$ cat config.mk
export PLATFORM = ihp-sg13g2
export DESIGN_NAME = fetch_stage_flat
export DESIGN_NICKNAME = d
export VERILOG_FILES = /design/src/rtl/fetch_stage_pkg.sv /design/src/rtl/fetch_stage_if.sv /design/src/rtl/fetch_skid_buf.sv /design/src/rtl/fetch_stage.sv /design/src/flat_wrapper.sv
export SDC_FILE = /design/constraint.sdc
export NUM_CORES = 1
export LEC_CHECK = 0
export BUFFER_PORTS_ARGS = -buffer_cell sg13g2_buf_4
export CORE_MARGIN = 20
export CORE_UTILIZATION = 45
export CTS_BUF_LIST = sg13g2_buf_4
export CTS_CLUSTER_SIZE = 5
export DETAILED_ROUTE_END_ITERATION = 10
export PLACE_DENSITY = 0.71
export RECOVER_POWER = 25
export SLEW_MARGIN = 10
export SYNTH_ARGS = -nofsm -noshare
export SYNTH_HDL_FRONTEND = slang
export SYNTH_HIERARCHICAL = 1
export SYNTH_SLANG_ARGS = --single-unit
$ cat constraint.sdc
create_clock -name clk -period 1.2 [get_ports clk]
set_input_delay 0.12 -clock clk [delete_from_list [all_inputs] [get_ports clk]]
set_output_delay 0.12 -clock clk [all_outputs]
set_load 0.03 [all_outputs]
$ cat src/rtl/fetch_stage_pkg.sv
// Shared core package: word width, reset PC and bubble encoding defaults,
// fetch FSM state encoding, and a PC increment helper. Also imported by
// decode and hazard control, so the bubble encoding stays consistent.
package fetch_stage_pkg;

    localparam int unsigned XLEN = 16;

    typedef logic [XLEN-1:0] word_t;

    localparam word_t RESET_PC_DEFAULT  = 16'h0000;
    localparam word_t NOP_INSTR_DEFAULT = 16'h0000;

    // FETCH: request outstanding on the instruction bus.
    // HOLD : skid buffer full, request suppressed until IF/ID frees up.
    typedef enum logic {
        FETCH = 1'b0,
        HOLD  = 1'b1
    } fetch_state_e;

    // 16-bit wrapping word-address increment (16'hFFFF -> 16'h0000).
    function automatic word_t pc_next(input word_t pc);
        return pc + word_t'(1);
    endfunction

endpackage

$ cat src/rtl/fetch_stage_if.sv
// Instruction-memory bus between the fetch stage and instruction memory.
//   imem_req   : request valid (fetch -> memory)
//   imem_addr  : word address of the request (fetch -> memory)
//   imem_ready : memory accepts the request this cycle (memory -> fetch)
//   imem_rdata : instruction word, valid when imem_req && imem_ready
interface fetch_stage_if;
    import fetch_stage_pkg::*;

    logic  imem_req;
    word_t imem_addr;
    logic  imem_ready;
    word_t imem_rdata;

    modport master (
        output imem_req,
        output imem_addr,
        input  imem_ready,
        input  imem_rdata
    );

    modport slave (
        input  imem_req,
        input  imem_addr,
        output imem_ready,
        output imem_rdata
    );

endinterface

$ cat src/rtl/fetch_skid_buf.sv
// One-entry skid buffer holding a fetched {instr, pc} pair while IF/ID is
// stalled.
//   clk, rst   : clock, synchronous active-high reset (empties the buffer)
//   load       : capture load_instr/load_pc and mark full
//   drain      : entry consumed, mark empty
//   flush      : discard the entry (redirect); wins over load and drain
//   instr, pc  : held entry
//   full       : entry valid
module fetch_skid_buf
    import fetch_stage_pkg::*;
(
    input  logic  clk,
    input  logic  rst,
    input  logic  load,
    input  logic  drain,
    input  logic  flush,
    input  word_t load_instr,
    input  word_t load_pc,
    output word_t instr,
    output word_t pc,
    output logic  full
);

    always_ff @(posedge clk) begin
        if (rst || flush) begin
            full <= 1'b0;
        end else if (load) begin
            full <= 1'b1;
        end else if (drain) begin
            full <= 1'b0;
        end
    end

    // Payload needs no reset: it is only observed while full is set.
    always_ff @(posedge clk) begin
        if (load) begin
            instr <= load_instr;
            pc    <= load_pc;
        end
    end

endmodule

$ cat src/rtl/fetch_stage.sv
// Instruction fetch stage: owns the PC, issues one request at a time on the
// instruction bus, and fills the IF/ID pipeline register. A one-entry skid
// buffer catches a word that completes while IF/ID is stalled.
//   clk, rst        : clock, synchronous active-high reset
//   if_id_stall     : hold IF/ID contents (hazard control)
//   redirect_valid  : taken branch/jump; highest priority after reset
//   redirect_pc     : redirect target word address
//   bus             : instruction memory bus (master side)
//   id_instr        : IF/ID instruction (NOP_INSTR when bubble)
//   id_pc           : PC of id_instr
//   id_valid        : id_instr is a real instruction
module fetch_stage
    import fetch_stage_pkg::*;
#(
    parameter word_t RESET_PC  = RESET_PC_DEFAULT,
    parameter word_t NOP_INSTR = NOP_INSTR_DEFAULT
) (
    input  logic                 clk,
    input  logic                 rst,
    input  logic                 if_id_stall,
    input  logic                 redirect_valid,
    input  word_t                redirect_pc,
    fetch_stage_if.master        bus,
    output word_t                id_instr,
    output word_t                id_pc,
    output logic                 id_valid
);

    fetch_state_e state_q, state_d;
    word_t        pc_q;
    logic         fire;
    logic         skid_load, skid_drain, skid_full;
    word_t        skid_instr, skid_pc;

    // ---------------- FSM: state register ----------------
    always_ff @(posedge clk) begin
        if (rst) begin
            state_q <= FETCH;
        end else begin
            state_q <= state_d;
        end
    end

    // ---------------- FSM: next state ----------------
    always_comb begin
        state_d = state_q;
        if (redirect_valid) begin
            state_d = FETCH;
        end else begin
            unique case (state_q)
                FETCH: if (fire && if_id_stall) state_d = HOLD;
                HOLD:  if (!if_id_stall)        state_d = FETCH;
                default: state_d = FETCH;
            endcase
        end
    end

    // ---------------- FSM: outputs ----------------
    // Request is a function of state only; rst merely masks it so nothing
    // is issued while the core is being reset.
    always_comb begin
        bus.imem_req  = (state_q == FETCH) && !rst;
        bus.imem_addr = pc_q;
    end

    assign fire = bus.imem_req && bus.imem_ready;

    // ---------------- skid buffer ----------------
    assign skid_load  = fire && if_id_stall && !redirect_valid;
    assign skid_drain = skid_full && !if_id_stall && !redirect_valid;

    fetch_skid_buf u_skid (
        .clk        (clk),
        .rst        (rst),
        .load       (skid_load),
        .drain      (skid_drain),
        .flush      (redirect_valid),
        .load_instr (bus.imem_rdata),
        .load_pc    (pc_q),
        .instr      (skid_instr),
        .pc         (skid_pc),
        .full       (skid_full)
    );

    // ---------------- PC ----------------
    // PC only moves on completion or redirect, so imem_addr is stable
    // for the whole life of a request.
    always_ff @(posedge clk) begin
        if (rst) begin
            pc_q <= RESET_PC;
        end else if (redirect_valid) begin
            pc_q <= redirect_pc;
        end else if (fire) begin
            pc_q <= pc_next(pc_q);
        end
    end

    // ---------------- IF/ID register ----------------
    always_ff @(posedge clk) begin
        if (rst) begin
            id_instr <= NOP_INSTR;
            id_pc    <= RESET_PC;
            id_valid <= 1'b0;
        end else if (redirect_valid) begin
            // Flush regardless of stall; any completion this cycle is dropped.
            id_instr <= NOP_INSTR;
            id_pc    <= redirect_pc;
            id_valid <= 1'b0;
        end else if (if_id_stall) begin
            id_instr <= id_instr;
            id_pc    <= id_pc;
            id_valid <= id_valid;
        end else if (skid_full) begin
            id_instr <= skid_instr;
            id_pc    <= skid_pc;
            id_valid <= 1'b1;
        end else if (fire) begin
            id_instr <= bus.imem_rdata;
            id_pc    <= pc_q;
            id_valid <= 1'b1;
        end else begin
            // Bubble keeps the last PC so hazard control sees a stable id_pc.
            id_instr <= NOP_INSTR;
            id_pc    <= id_pc;
            id_valid <= 1'b0;
        end
    end

endmodule

$ cat src/flat_wrapper.sv
// flat-port wrapper written by rule: the top's interface ports become plain ports
module fetch_stage_flat import fetch_stage_pkg::*;
#(
    parameter word_t RESET_PC  = RESET_PC_DEFAULT,
    parameter word_t NOP_INSTR = NOP_INSTR_DEFAULT
)
  (clk, rst, if_id_stall, redirect_valid, redirect_pc, id_instr, id_pc, id_valid, bus_imem_req, bus_imem_addr, bus_imem_ready, bus_imem_rdata);
  fetch_stage_if bus_i ();
  input  logic clk;
  input  logic rst;
  input  logic if_id_stall;
  input  logic redirect_valid;
  input  word_t redirect_pc;
  output word_t id_instr;
  output word_t id_pc;
  output logic id_valid;
  output wire logic [$bits(bus_i.imem_req)-1:0] bus_imem_req;
  output wire logic [$bits(bus_i.imem_addr)-1:0] bus_imem_addr;
  input wire logic [$bits(bus_i.imem_ready)-1:0] bus_imem_ready;
  input wire logic [$bits(bus_i.imem_rdata)-1:0] bus_imem_rdata;
  assign bus_imem_req = bus_i.imem_req;
  assign bus_imem_addr = bus_i.imem_addr;
  assign bus_i.imem_ready = bus_imem_ready;
  assign bus_i.imem_rdata = bus_imem_rdata;
  fetch_stage #(.RESET_PC(RESET_PC), .NOP_INSTR(NOP_INSTR)) u_core (.clk(clk), .rst(rst), .if_id_stall(if_id_stall), .redirect_valid(redirect_valid), .redirect_pc(redirect_pc), .bus(bus_i), .id_instr(id_instr), .id_pc(id_pc), .id_valid(id_valid));
endmodule
==> results.cfg, run 1 <==
[global_routing]
grt_pass1_vias = 3606
gr-total-overflow = 0
track_usage_pct = 7.577
wire_length_of_the_first_global_routing_pass_mm = 24.16
grt_start_max_net_pins = 17
grt_antenna_before_repair = 0

[floorplan]
pin_count = 87
cell_row_count = 33
fp.dieArea_um2 = 28500
die_x_um = 168.8
tapcells_inserted = 0
core_area_um2 = 16050
die_height_um = 168.8
initial_core_util_pct = 46.54

[clock_network]
clock_latency_ns = 0.29
tritoncts.num_buffers = 17
cts_tree = built
htree_levels = 4
numClockSinks = 83
cts-root-buf = sg13g2_buf_4
clkSlewWorstSetupHoldPaths_ns = 0.05
cts.path.max_buffers = 2

[sta]
timing_worst_slew_pin_value_ns = 0.3379
worst_hold_slack_ns = 0.02117
final-setup-viol-count = 0
skew_ns = 0.004877
report.final.hold_viol_count = 0
finalCriticalPeriod_ns = 1.183
post-route-worst-setup-slack_ns = 0.01699
max_fanout_violation_count = 1
period_share_pct = 98.58
rsz0062_at_grt = true
timing.final.max_slew_violations = 0
max-slew-margin-rel_pct = 86.52
fmax_ghz = 0.8453

[logic_synthesis]
post_synth_mux_area_share_pct = 11.76
synth_comb_area_leader = compound AO/OA/AOI/OAI gates
netlist_area_um2 = 7468
ys_types = 31
synth-warning-count = 5
syn_area_per_cell_um2 = 19.45
synth-seq-cells = 83
synth_compound_gate_area_share_pct = 12.56
area_share_of_xor_xnor_cells_in_the_synthesized_design_pct = 2.915
post_synth_and_or_nand_nor_area_fraction_pct = 12.27
synthesis.instances = 384
post_synthesis_sequential_area_ratio_pct = 54.45

[power_and_ir_drop]
pwr-share-comb_pct = 12.2
power.static_leakage_nw = 436.2
pwr-share-clk_pct = 19.3
power.sequential.fraction_pct = 68.5
netSwitchingFraction_pct = 18.13
p_switching_mw = 1.113
cellPowerDensity_nw_per_um2 = 610.7
ir_drop_mv = 7.461
cellInternalPower_mw = 5.023

[routing]
drt-total-wl_mm = 15.85
detail_route.first_pass.iterations = 4
drc_markers = 0
postRouteAntennaNets = 0
route.detailed.vias_per_inst = 5.418
drtIter0Drc = 170
drt-wirelength-per-cell_um = 24.61
overall_via_count_from_detail_route = 3489

[finish]
antenna_cells = 0
design.final.nets = 670
flow.area_growth_from_synthesis_pct = 34.55
drive_gt1_share_pct = 17.24

[worst_setup_path]
worst_ep_required_time_ns = 1.34
timing.critical_path.slowest_stage_cell = sg13g2_dfrbpq_1
worstPathMaxFanout = 8
timing.critical_path.slowest_cell_delay_ns = 0.18
critPathMostFrequentCell = sg13g2_buf_8
timing.critical_path.to_type = flip-flop
critPathArrivalTime_ns = 1.33
path_delay_family = simple AND/OR/NAND/NOR gates
worstPathBufferInverterCount = 3
ff2ff_setup_slack_ns = 0.02
kind_of_start_point_of_the_critical_path = flip-flop
critical_path_cell_sequence = or2_2 -> inv_4 -> nand2_2 -> buf_8 -> nor2_2 -> buf_8 -> a221oi_1 -> nor3_1
crit_type = flip-flop to flip-flop

[status]
violations_in_the_final_reports = max-fanout violations
run_status = finished with violations

[placement]
dp_worst_setup_slack_ns = -0.07787
gp_congestion = 0.5053
dp_hpwl_mm = 12.29
numPortBuffers = 86

[job]
drv_cap = 0

[hold_path]
min-delay-path-class = input port to flip-flop
==> metrics by stage <==
step / utilization, % / power [mW] / instance area [µm²] / instances / setup TNS, ns
CTS: 61.62 / 6.157 / 9888 / 622 / 0
global placement: 58.92 / 4.947 / 9455 / 586 / -0.005807
finish: 62.62 / 6.136 / 10050 / 644 / 0
global route: 62.62 / 6.363 / 10050 / 644 / -0.2658
detailed placement: 58.92 / 4.966 / 9455 / 586 / -0.3874
floorplan: - / 4.660 / 8070 / 465 / 0
==> path summary, 6_finish.rpt <==
| path | start | depth (start not counted) | to |
|---|---|---|---|
| setup / recovery | u_core/state_q | 8 | u_core/id_instr[7] |
| hold / removal | redirect_pc[5] | 3 | u_core/bus.imem_addr[5] |
| setup reg to reg | u_core/state_q | 8 | u_core/id_instr[7] |
| hold reg to reg | u_core/id_instr[1] | 2 | u_core/id_instr[1] |
==> synth_stat cells (all sizes together) <==
| master | count | share of area (%) |
|---|---|---|
| and3 | 1 | 0.17 |
| or2 | 3 | 0.41 |
| xor2 | 8 | 1.6 |
| nand3 | 4 | 0.49 |
| nand2b | 1 | 0.12 |
| nor2 | 36 | 3.5 |
| nor4 | 7 | 1.2 |
| nor2b | 1 | 0.12 |
| inv | 7 | 0.53 |
| o21ai | 30 | 3.6 |
| and2 | 6 | 0.73 |
| mux2 | 48 | 12 |
| dfrbpq | 83 | 54 |
| buf | 28 | 5.3 |
| nand4 | 5 | 0.73 |
| xnor2 | 7 | 1.4 |
| nand2 | 25 | 2.5 |
| nor3 | 19 | 2.3 |
| a21oi | 45 | 5.5 |
| a221oi | 16 | 3.1 |
| a21o | 2 | 0.34 |
| tiehi | 2 | 0.19 |
==> cell families after synthesis <==
| logic type | Yosys count |
|---|---|
| simple gates | 108 |
| compound gates | 93 |
| flops | 83 |
| mux | 48 |
| buf+inv | 35 |
| xor+xnor | 15 |
| other cells | 2 |
==> power groups by stage <==
stage / logic [mW] / registers [mW] / clock network, mW
floorplan: 0.353 / 4.31 / 0
global placement: 0.702 / 4.24 / 0
detailed placement: 0.713 / 4.25 / 0
CTS: 0.732 / 4.21 / 1.22
global route: 0.821 / 4.22 / 1.32
finish: 0.750 / 4.20 / 1.18
==> sequential cells by signal, summed over array words and instances (netlist names) <==
signal and flops:
u_core/bus.imem_addr 16, u_core/id_instr 16, u_core/id_pc 16, u_core/id_valid 1, u_core/state_q 1, u_core/u_skid/full 1, u_core/u_skid/instr 16, u_core/u_skid/pc 16
==> layout by cell type (no fill, tap or decap), drive strengths merged <==
master         n
nand4          5
nor2          36
nand3          4
nand2b         1
a221oi        16
buf          174
or2            3
dfrbpq        83
xnor2          7
and2           6
xor2           8
mux2          48
inv           20
and3           1
nor2b          1
o21ai         30
dlygate4sd3   20
a21o           2
nor3          19
nor4           7
nand2         25
tiehi         83
a21oi         45
==> per-layer routing <==
metal	routed length [µm]	share of wire, %	vias to the layer above	track usage [%]
Metal5	2	0.013	-	0
Metal4	315	2.0	2	0
Metal3	6927	44	56	11.96
Metal2	8606	54	1567	19.20
Metal1	-	-	1864	-
==> what timing repair did <==
action	in CTS	in global routing
cloned	0	0
endpoints found under the setup margin	10	40
setup buffers	0	8
resized for setup	3	12
endpoints found under the hold margin	6	14
hold buffers	6	14
pin swaps	1	8
==> area by class of cell <==
type	count	area, µm²
tie	83	602.4
inverter	7	43.55
fill	837	5998
clock inverter	13	70.76
timing repair buffer	177	2009
sequential	83	4073
clock buffer	17	246.8
multi-input combinational	264	3003
==> worst reg2reg max path: stages, from the launching register on <==
cell and delay, ns:
sg13g2_dfrbpq_1 0.18, sg13g2_or2_2 0.17, sg13g2_inv_4 0.04, sg13g2_nand2_2 0.10, sg13g2_buf_8 0.11, sg13g2_nor2_2 0.12
sg13g2_buf_8 0.13, sg13g2_a221oi_1 0.07, sg13g2_nor3_1 0.13
No activity file was read; power rests on OpenSTA's default activity.
==> run 2: changes to the inputs <==
--- a/config.mk
+++ b/config.mk
@@ -6,12 +6,15 @@
 export NUM_CORES = 1
 export LEC_CHECK = 0
 export BUFFER_PORTS_ARGS = -buffer_cell sg13g2_buf_4
+export CAP_MARGIN = 20
+export CELL_PAD_IN_SITES_DETAIL_PLACEMENT = 1
+export CELL_PAD_IN_SITES_GLOBAL_PLACEMENT = 1
 export CORE_MARGIN = 20
-export CORE_UTILIZATION = 45
+export CORE_UTILIZATION = 42
 export CTS_BUF_LIST = sg13g2_buf_4
 export CTS_CLUSTER_SIZE = 5
 export DETAILED_ROUTE_END_ITERATION = 10
-export PLACE_DENSITY = 0.71
+export PLACE_DENSITY_LB_ADDON = 0.1
 export RECOVER_POWER = 25
 export SLEW_MARGIN = 10
 export SYNTH_ARGS = -nofsm -noshare
==> results.cfg, run 2 (synthesis gave the netlist of run 1 again) <==
[placement]
dpl_cell_area_um2 = 9451
numPortBuffers = 86
dp_hpwl_mm = 13.54
dp_worst_setup_slack_ns = -0.09748
gp_congestion = 0.5203

[worst_setup_path]
ff2ff_setup_slack_ns = 0.03
worst_ep_required_time_ns = 1.38
timing.rr.start = u_core/bus.imem_addr[6]
crit-reg2reg-capture = u_core/bus.imem_addr[10]
worstPathMaxFanout = 5
kind_of_start_point_of_the_critical_path = flip-flop
critPathArrivalTime_ns = 1.35
crit_start = u_core/bus.imem_addr[6]
worstRegToRegCells = 7
crit_type = flip-flop to flip-flop
timing.critical_path.to_type = flip-flop

[finish]
layout.filler_cells = 1095
finish.instance_area_um2 = 9999
flow.area_growth_from_synthesis_pct = 33.89
mostFrequentLayoutCells = 83 x sg13g2_tiehi, 82 x sg13g2_buf_4, 81 x sg13g2_buf_1
multi_input_area_um2 = 3008
final-seq-area_um2 = 4073
final_common_cell = sg13g2_tiehi
drive_gt1_share_pct = 17.50
design.final.nets = 666
antenna_cells = 0

[global_routing]
grt_start_max_net_pins = 17
grt_pass1_vias = 3782
wire_length_of_the_first_global_routing_pass_mm = 26.67
gr-total-overflow = 0
grt_antenna_before_repair = 0
track_usage_pct = 7.789

[floorplan]
die_x_um = 173.3
core_area_um2 = 17090
tapcells_inserted = 0
die_height_um = 173.3
pin_count = 87
initial_core_util_pct = 43.70
cell_row_count = 34
fp.dieArea_um2 = 30050

[clock_network]
clock_latency_ns = 0.30
numClockSinks = 83
clkSlewWorstSetupHoldPaths_ns = 0.05
cts_tree = built
htree_levels = 4
cts.path.max_buffers = 2
cts-root-buf = sg13g2_buf_4
tritoncts.num_buffers = 17

[routing]
route.layer.metal2.wl_mm = 9.738
overall_via_count_from_detail_route = 3472
drt-wirelength-per-cell_um = 26.79
route.detailed.vias_per_inst = 5.425
detail_route.first_pass.iterations = 4
drc_markers = 0
postRouteAntennaNets = 0
wl_metal4_um = 109
drt-total-wl_mm = 17.15
metal3WireLength_mm = 7.300
drtIter0Drc = 128

[sta]
finalCriticalPeriod_ns = 1.169
max_fanout_violation_count = 1
period_share_pct = 97.45
report.final.hold_viol_count = 0
rsz0062_at_grt = true
post-route-worst-setup-slack_ns = 0.03061
timing_worst_slew_pin_value_ns = 0.3226
fin_tns_setup_ns = 0
skew_ns = 0.007309
max-slew-margin-rel_pct = 87.13
final-setup-viol-count = 0
timing.final.max_slew_violations = 0
fmax_ghz = 0.8551

[status]
violations_in_the_final_reports = max-fanout violations
run_status = finished with violations

[power_and_ir_drop]
ir_drop_mv = 8.436
fin_total_pwr_mw = 6.174
cellPowerDensity_nw_per_um2 = 617.5
power.static_leakage_nw = 445.4

[hold_path]
hold_path_startpoint = redirect_pc[13]
min-delay-path-class = input port to flip-flop
hold_end = u_core/id_pc[13]
min_delay_path_depth = 3

[job]
drv_cap = 0
-- run 2: critical path, cell delays in order (launching register included) --
cell             delay, ns
sg13g2_dfrbpq_2       0.20
sg13g2_nand4_1        0.12
sg13g2_buf_4          0.11
sg13g2_nor4_2         0.14
sg13g2_buf_4          0.15
sg13g2_nand4_1        0.14
sg13g2_xor2_1         0.13
sg13g2_a21oi_1        0.08
-- run 2: how the worst max path moves through the flow --
stage | end | slack [ns] | cells after the start
2_1_floorplan | u_core/bus.imem_addr[10] | 0.02 | 5
4_1_cts | u_core/bus.imem_addr[10] | 0.008 | 7
6_report | u_core/bus.imem_addr[10] | 0.03 | 7
5_1_grt | u_core/bus.imem_addr[10] | -0.05 | 7
3_5_place_dp | u_core/bus.imem_addr[15] | -0.1 | 6
3_3_place_gp | u_core/bus.imem_addr[15] | -0.10 | 6
-- run 2: layer usage --
| metal | global-route usage, % | part of all wire (%) |
|---|---|---|
| Metal2 | 20.20 | 57 |
| Metal3 | 11.94 | 43 |
| Metal4 | 0 | 0.64 |
| Metal5 | 0 | 0 |
-- run 2: what timing repair did --
action	in CTS	in global routing
pin swaps	1	6
hold buffers	3	14
endpoints found under the setup margin	6	37
endpoints found under the hold margin	4	14
setup buffers	1	6
resized for setup	1	13
-- run 2: area by class of cell --
cell class,count,share of cell area (%)
Sequential cell,83,40.74
Timing Repair Buffer,173,19.58
Clock buffer,17,2.468
Inverter,7,0.3992
Multi-Input combinational cell,264,30.09
Tie cell,83,6.024
Clock inverter,13,0.7077
-- run 2: where the power goes --
part           internal [mW]  switching, mW  total (mW)
Clock                  0.550          0.674        1.22
Combinational          0.366          0.381       0.747
Sequential              4.10          0.105        4.20
Total                   5.01           1.16        6.17
-- run 2: per-stage QoR --
| stage | cells | utilization [%] | hold WS [ns] |
|---|---|---|---|
| 3_5_place_dp | 586 | 55.31 | 0.3061 |
| 2_1_floorplan | 465 | - | 0.2258 |
| 3_3_place_gp | 586 | 55.31 | 0.3002 |
| 4_1_cts | 620 | 57.60 | 0.002369 |
| 5_1_grt | 640 | 58.52 | 0.0004993 |
| 6_report | 640 | 58.52 | 0.01853 |
